===== src/rtl/fft_pkg.sv =====
// Shared constants and the compare-FSM state type for the FFT peak detector.
package fft_pkg;

    localparam int N_POINT_DEF = 1024;
    localparam int IDX_W_DEF   = 10;
    localparam int POW_W       = 32;

    typedef enum logic {
        ST_IDLE = 1'b0,
        ST_ACC  = 1'b1
    } state_e;

endpackage


===== src/rtl/cplx_mag2.sv =====
// Two-stage |x|^2 pipeline: squares registered in stage 1, unsigned sum in stage 2.
module cplx_mag2
    import fft_pkg::*;
(
    input  logic             clk,
    input  logic             rst_n,
    input  logic             di_en,
    input  logic             di_last,
    input  logic [31:0]      din,
    output logic             pow_en,
    output logic             pow_last,
    output logic [POW_W-1:0] pow_data
);

    logic signed [15:0] re;
    logic signed [15:0] im;
    logic signed [31:0] re_sq;
    logic signed [31:0] im_sq;

    logic        v1_q, v1_d;
    logic        l1_q, l1_d;
    logic [31:0] re2_q, re2_d;
    logic [31:0] im2_q, im2_d;
    logic        v2_q, v2_d;
    logic        l2_q, l2_d;
    logic [POW_W-1:0] pow_q, pow_d;

    assign re = din[15:0];
    assign im = din[31:16];

    // Each square is at most 2^30, so the 32-bit sum can never wrap.
    always_comb begin
        re_sq = re * re;
        im_sq = im * im;
        v1_d  = di_en;
        l1_d  = di_en & di_last;
        re2_d = di_en ? re_sq : re2_q;
        im2_d = di_en ? im_sq : im2_q;
        v2_d  = v1_q;
        l2_d  = l1_q;
        pow_d = v1_q ? (re2_q + im2_q) : pow_q;
    end

    always_ff @(posedge clk or negedge rst_n) begin
        if (!rst_n) begin
            v1_q  <= 1'b0;
            l1_q  <= 1'b0;
            re2_q <= '0;
            im2_q <= '0;
            v2_q  <= 1'b0;
            l2_q  <= 1'b0;
            pow_q <= '0;
        end else begin
            v1_q  <= v1_d;
            l1_q  <= l1_d;
            re2_q <= re2_d;
            im2_q <= im2_d;
            v2_q  <= v2_d;
            l2_q  <= l2_d;
            pow_q <= pow_d;
        end
    end

    assign pow_en   = v2_q;
    assign pow_last = l2_q;
    assign pow_data = pow_q;

endmodule


===== src/rtl/fft_peak_detect.sv =====
// Per-frame peak search over the FFT power stream. Define FFT_PEAK_DC_SKIP_EN
// to exclude bin 0 (DC) from the search.
module fft_peak_detect
    import fft_pkg::*;
#(
    parameter int N_POINT = N_POINT_DEF,
    parameter int IDX_W   = IDX_W_DEF
) (
    input  logic             clk,
    input  logic             rst_n,
    input  logic             di_en,
    input  logic             di_last,
    input  logic [31:0]      din,
    output logic             pow_en,
    output logic             pow_last,
    output logic [POW_W-1:0] pow_data,
    output logic             peak_en,
    output logic [IDX_W-1:0] peak_idx,
    output logic [POW_W-1:0] peak_pow,
    output logic             frm_err,
    output logic             dbg_state
);

    localparam logic [IDX_W-1:0] LAST_CNT = IDX_W'(N_POINT - 1);

    state_e           state_q, state_d;
    logic [IDX_W-1:0] cnt_q, cnt_d;
    logic [POW_W-1:0] max_q, max_d;
    logic [IDX_W-1:0] midx_q, midx_d;
    logic             peak_en_q, peak_en_d;
    logic [IDX_W-1:0] peak_idx_q, peak_idx_d;
    logic [POW_W-1:0] peak_pow_q, peak_pow_d;
    logic             frm_err_q, frm_err_d;

    logic             first;
    logic             at_end;
    logic [IDX_W-1:0] cand_idx;
    logic [POW_W-1:0] cand_pow;

    cplx_mag2 u_mag2 (
        .clk      (clk),
        .rst_n    (rst_n),
        .di_en    (di_en),
        .di_last  (di_last),
        .din      (din),
        .pow_en   (pow_en),
        .pow_last (pow_last),
        .pow_data (pow_data)
    );

    always_comb begin
        state_d    = state_q;
        cnt_d      = cnt_q;
        max_d      = max_q;
        midx_d     = midx_q;
        peak_en_d  = 1'b0;
        peak_idx_d = peak_idx_q;
        peak_pow_d = peak_pow_q;
        frm_err_d  = 1'b0;
        first      = (state_q == ST_IDLE);
        at_end     = (cnt_q == LAST_CNT);
        cand_idx   = midx_q;
        cand_pow   = max_q;

        if (pow_en) begin
`ifdef FFT_PEAK_DC_SKIP_EN
            // DC is seeded as power 0 so a frame with no energy elsewhere reports idx 0.
            if (first) begin
                cand_idx = '0;
                cand_pow = '0;
            end else if (pow_data > max_q) begin
                cand_idx = cnt_q;
                cand_pow = pow_data;
            end
`else
            if (first || (pow_data > max_q)) begin
                cand_idx = cnt_q;
                cand_pow = pow_data;
            end
`endif
            max_d  = cand_pow;
            midx_d = cand_idx;

            if (pow_last || at_end) begin
                peak_en_d  = 1'b1;
                peak_idx_d = cand_idx;
                peak_pow_d = cand_pow;
                frm_err_d  = pow_last ^ at_end;
                state_d    = ST_IDLE;
                cnt_d      = '0;
            end else begin
                state_d = ST_ACC;
                cnt_d   = cnt_q + 1'b1;
            end
        end
    end

    always_ff @(posedge clk or negedge rst_n) begin
        if (!rst_n) begin
            state_q    <= ST_IDLE;
            cnt_q      <= '0;
            max_q      <= '0;
            midx_q     <= '0;
            peak_en_q  <= 1'b0;
            peak_idx_q <= '0;
            peak_pow_q <= '0;
            frm_err_q  <= 1'b0;
        end else begin
            state_q    <= state_d;
            cnt_q      <= cnt_d;
            max_q      <= max_d;
            midx_q     <= midx_d;
            peak_en_q  <= peak_en_d;
            peak_idx_q <= peak_idx_d;
            peak_pow_q <= peak_pow_d;
            frm_err_q  <= frm_err_d;
        end
    end

    assign peak_en   = peak_en_q;
    assign peak_idx  = peak_idx_q;
    assign peak_pow  = peak_pow_q;
    assign frm_err   = frm_err_q;
    assign dbg_state = state_q;

endmodule

===== config.mk =====
export PLATFORM = ihp-sg13g2
export DESIGN_NAME = fft_peak_detect
export DESIGN_NICKNAME = d
export VERILOG_FILES = /design/src/rtl/fft_pkg.sv /design/src/rtl/cplx_mag2.sv /design/src/rtl/fft_peak_detect.sv
export SDC_FILE = /design/constraint.sdc
export NUM_CORES = 2
export LEC_CHECK = 0
export BUFFER_PORTS_ARGS = -buffer_cell sg13g2_buf_2
export CAP_MARGIN = 10
export CORE_ASPECT_RATIO = 0.75
export CORE_MARGIN = 25
export CORE_UTILIZATION = 60
export DETAILED_ROUTE_END_ITERATION = 16
export PLACE_DENSITY = 0.76
export SYNTH_ARGS = -nofsm -noshare
export SYNTH_HDL_FRONTEND = slang
export SYNTH_SLANG_ARGS = --single-unit

===== constraint.sdc =====
create_clock -name clk -period 10.4 [get_ports clk]
set_input_delay 1.04 -clock clk [delete_from_list [all_inputs] [get_ports clk]]
set_output_delay 1.04 -clock clk [all_outputs]
set_load 0.01 [all_outputs]

* After elaboration in Yosys (flattened, before gate mapping) *
Index checks and enable logic that the tools add are counted.

word-level totals
  register bits after elaboration = 197
  input port bits = 36
  word-level logic and storage cells = 35
  output and inout bits = 79

operators by class
  multipliers = 2
  order comparisons = 1
  reduce and logical (&&, ||, !) cells = 3
  equality and inequality tests = 1
  mux-type cells = 8
  add/subtract/negate cells = 2
  bitwise logic cells = 3

operators by type and width
  cell                   count
  $mul 16x16->32         2
  $add 32x32->32         1
  $gt 32x32->1           1
  $mux 32                1
  $mux 10                2
  $add 10x1->10 const B  1
  $eq 10x10->1 const B   1
  $mux 1                 5
  $logic_or 1x1->1       2
  $reduce_and 2->1       1
  $and 1x1->1            1
  $not 1->1              1
  $xor 1x1->1            1

* Depth between registers and ports, before layout *
  word-level depth = 4
  depth in mapped cells = 32
  gate-level depth less buffers = 23

* Hierarchy *
Synthesis repeated with hierarchy kept, for this count alone.

second synthesis, totals
  cell total of the unflattened synthesis = 5559
  area, all modules = 64755.7 um2

by module, submodules not included
  module           cells an instance  instances  sequential area each (um2)  area each (um2)
  cplx_mag2        4875               1          4702.9                      53976.3
  fft_peak_detect  684                1          4751.9                      10779.4

* Least setup slack after synthesis *
Ideal clock, no wire load.

  kind = input port to flip-flop
  from = input port din[18]
  to = register u_mag2.im2_q[29]
  setup slack = 6077 ps
  stages on the path = 28
  data arrival time = 4205 ps
  library setup time = 118 ps
  required time = 10282 ps
  cells stage by stage = buf_8 -> buf_16 -> xnor2_1 -> xnor2_1 -> and2_1 -> buf_1 -> nand3_1 -> buf_1 -> nand2b_1 -> buf_1 -> xnor2_1 -> xor2_1 -> xnor2_1 -> xor2_1 -> nand2b_1 -> a221oi_1 -> buf_1 -> xor2_1 -> nor2b_1 -> nor2b_2 -> nand4_1 -> nand3_1 -> a21oi_2 -> o21ai_1 -> nand3_1 -> a21oi_2 -> xnor2_1 -> mux2_1

on the way
  cells in the longest elaborated chain, start to end = 1

ends and longest elaborated chain
  what                  RTL line               source
  start, declared       fft_peak_detect.sv:13  input logic [31:0] din,
  $mul 16x16->32        cplx_mag2.sv:34        im_sq = im * im;
  end signal, assigned  cplx_mag2.sv:57        im2_q <= im2_d;
  end, declared         cplx_mag2.sv:23        logic [31:0] im2_q, im2_d;

No other way between the ends.
A chain may end at the register's enable or synchronous reset.

* Final worst setup path *
  from = input port din[23]
  to = register u_mag2.im2_q[29]

Same word-level chain as after synthesis.

==> flow_summary_export.csv <==
group,metric,value,unit
logic_synthesis,netlist_area,0.0668,mm^2
place,placed_cells_incl_taps,5470,
hold_path,hold_class,"reg2reg",
worst_setup_path,r2r_end,"u_mag2.pow_data[30]",
timing,fin_crit,5.44,ns
timing,max_slew.worst_pin.slew,0.592,ns
timing,setup_viol,0,
drt,ant_nets,0,
timing,rsz0062_at_grt,"false",
drt,drtIter0Drc,2389,
cells_and_area,drive_gt1_frac,0.0344,
status,status,"finished, violations left",
drt,drc,0,
clock_network,postCtsSetupBuffers,0,
timing,finClkSkew,0.0140,ns
logic_synthesis,synth.mux.area_fraction,0.0630,
die,dieWidth,435,um
logic_synthesis,ys_ff_latch,193,
logic_synthesis,ys.flop_type,"dfrbpq_1",
global_route,grt_usage,0.121,
logic_synthesis,synth_comb_area_leader,"simple AND/OR/NAND/NOR gates",
timing,relSlewSlack,0.764,
hold_path,hp-start,"u_mag2.l1_q",
logic_synthesis,synth_compound_area_frac,0.206,
clock_network,htreeDepth,5,
worst_setup_path,reg2reg_from,"u_mag2.im2_q[4]",
global_route,grt_max_degree,17,
clock_network,cts_hold_buf,0,
worst_setup_path,start_kind,"input pin",
place,placed_area,0.0637,mm^2
drt,wirelength,144000,um
logic_synthesis,synth_top_cell_by_area,"xnor2_1",
die,initial_core_util,0.604,
drt,first_pass_iters,5,
drt,wl_per_cell,26.1,um
timing,finalMaxSlewViolations,0,
worst_setup_path,critPathKind,"in2reg",
die,dieHeight,339,um
die,tapCellCount,0,
timing,timing.hold.ws,0.202,ns
logic_synthesis,synthesis.nets,5731,
timing,min_period_over_period,0.523,
die,io_pins,115,
global_route,antenna_found_initial,0,
worst_setup_path,reg2regPathDepth,23,
clock_network,cts_tree,"done",
timing,worst_slack,4.96,ns
worst_setup_path,critPathLaunch,"din[23]",
logic_synthesis,netlist.area_leader.share,0.142,
job,maxCapViolCount,0,
clock_network,clkTransAtPathRegs,0.02,ns
logic_synthesis,synth_cells,5695,
cells_and_area,final_cells,5520,
cells_and_area,num_antenna_cells,0,
power,powerDensity,131,mW/mm^2
logic_synthesis,synth_xor_area_frac,0.207,
cells_and_area,final_nets,5557,
worst_setup_path,end_kind,"register",
logic_synthesis,yosys.area_share.simple,0.266,
global_route,grt_pass1_vias,36100,
place,dp_hpwl,118000,um
worst_setup_path,worst_ep_required_time,10.57,ns
clock_network,cts_sinks,193,
cells_and_area,synthToLayoutAreaGrowth,-1.41,%
global_route,grt_overflow,0,
drt,viasPerCell,6.73,
cells_and_area,final_core_util,0.596,
logic_synthesis,ys_types,37,
clock_network,clk_path_buf_depth,3,
global_route,grt_pass1_wl,227000,um
worst_setup_path,ff2ff_setup_slack,6.85,ns
worst_setup_path,cp_data_arrival_time,5.61,ns
status,violations,"max-fanout violations",
cells_and_area,stdcell_area,0.0659,mm^2
timing,hold_violations,0,
logic_synthesis,avgSynthCellArea,11.7,um^2
clock_network,ctsRootBufferMaster,"buf_16",
die,fp-row-count,76,
hold_path,hold_depth,0,
logic_synthesis,yosysWarnings,1,
logic_synthesis,seq_area_frac_synth,0.141,
drt,vias,37200,
clock_network,clkLatencyLatePin,0.29,ns
timing,drv_fanout,1,
logic_synthesis,synth_area_leaders,"xnor2_1 (14%), dfrbpq_1 (14%), o21ai_1 (7.7%)",
place,gp_congestion,0.531,
clock_network,cts_inserted_buffers,49,
clock_network,ctsResizeCount,0,
timing,setup_tns,0,ns
place,place_ws,4.83,ns
power,p_leak,3110,nW
power,finalPower,8.60,mW
worst_setup_path,cp_max_fo,8,
hold_path,min_to,"u_mag2.pow_last",
die,dieArea,0.148,mm^2
place,portBuffers,114,
die,coreArea,0.111,mm^2
timing,fmax,0.184,GHz
power,irDropWorstVdd,4080,uV
cells in the mapped netlist (40+ instances only):
cell type  instances
a21oi_1          389
dfrbpq_1         193
nor4_1            47
nand2_1          629
mux2_1           232
buf_2            134
a22oi_1          147
nand3b_1          46
xnor2_1          656
buf_1            456
nor2b_1           99
nor2_1           428
a21o_1           169
nand3_1          170
and2_1           131
xor2_1           296
inv_1            149
nor3_1            84
and3_1            40
or2_1             96
nand4_1           91
a221oi_1          84
nand2b_1         154
o21ai_1          570
buf_8             56
buf_4             70
routing by layer:
metal | wire (um) | up-vias | GRT usage
Metal2 | 65900 | 17100 | 0.266
Metal4 | 6530 | 50 | 0.00345
Metal3 | 71100 | 1246 | 0.219
Metal5 | 712 | - | 0.00142
Metal1 | - | 18800 | -
worst max path at each step:
stage               cells past startpoint  slack [ns]          endpoint
CTS                                    28        5.13  u_mag2.re2_q[28]
detailed placement                     28        4.83  u_mag2.re2_q[28]
floorplan                              28        6.08  u_mag2.im2_q[29]
global placement                       29        4.93  u_mag2.im2_q[29]
global route                           29        4.66  u_mag2.im2_q[29]
finish                                 27        4.96  u_mag2.im2_q[29]
registers in the layout, indices dropped and copies added (netlist names), 10 cells and up:
signal	count
max_q	32
u_mag2.re2_q	30
peak_idx	10
u_mag2.im2_q	30
u_mag2.pow_data	32
peak_pow	32
cnt_q	10
midx_q	10
cells in the final DEF (no fill, tap or decap), types with 99 or more instances in the layout:
master / n
a22oi_1: 147
inv_1: 150
buf_1: 379
a21oi_1: 389
nand3_1: 170
xnor2_1: 656
buf_2: 114
and2_1: 131
o21ai_1: 570
nand2b_1: 154
xor2_1: 296
a21o_1: 169
nand2_1: 629
mux2_1: 232
nor2_1: 428
dfrbpq_1: 193
nor2b_1: 99
worst max-delay path: stages:
cell and delay, ns:
buf_2 0.10, buf_1 0.15, buf_1 0.19, buf_1 0.21, buf_1 0.23, nand2_1 0.22, o21ai_1 0.15, buf_1 0.20
nand2_1 0.08, a21oi_1 0.09, a21o_1 0.10, a22oi_1 0.15, xnor2_1 0.19, xnor2_1 0.15, a221oi_1 0.31, xnor2_1 0.34
xnor2_1 0.35, nand3_1 0.19, o21ai_1 0.20, nand4_1 0.20, nand3_1 0.13, a21oi_2 0.09, o21ai_1 0.13, nand3_1 0.12
a21oi_2 0.09, xnor2_1 0.10, mux2_1 0.11
final cells by class:
| cell class | count | area, um^2 |
|---|---|---|
| inverters | 156 | 862 |
| clock buffers | 49 | 2220 |
| multi-input cells | 4628 | 49600 |
| clock inverters | 1 | 5.44 |
| fillers | 6256 | 44700 |
| flip-flops and latches | 193 | 9450 |
| repair buffers | 493 | 3780 |
where the power goes:
group / switching, mW / total [mW] / internal [mW]
Clock: 0.261 / 0.946 / 0.682
Combinational: 3.44 / 5.94 / 2.50
Sequential: 0.228 / 1.72 / 1.49
kinds of logic (layout without fill, tap and decap cells):
family                    count (synthesis)  after routing
buffers and inverters                   874            699
and+or+nand+nor                        2079           2079
AOI/OAI and AO/OA                      1365           1365
DFF                                     193            193
xor gates and xnor gates                952            952
muxes                                   232            232
Power figures use the tool's default switching activity.
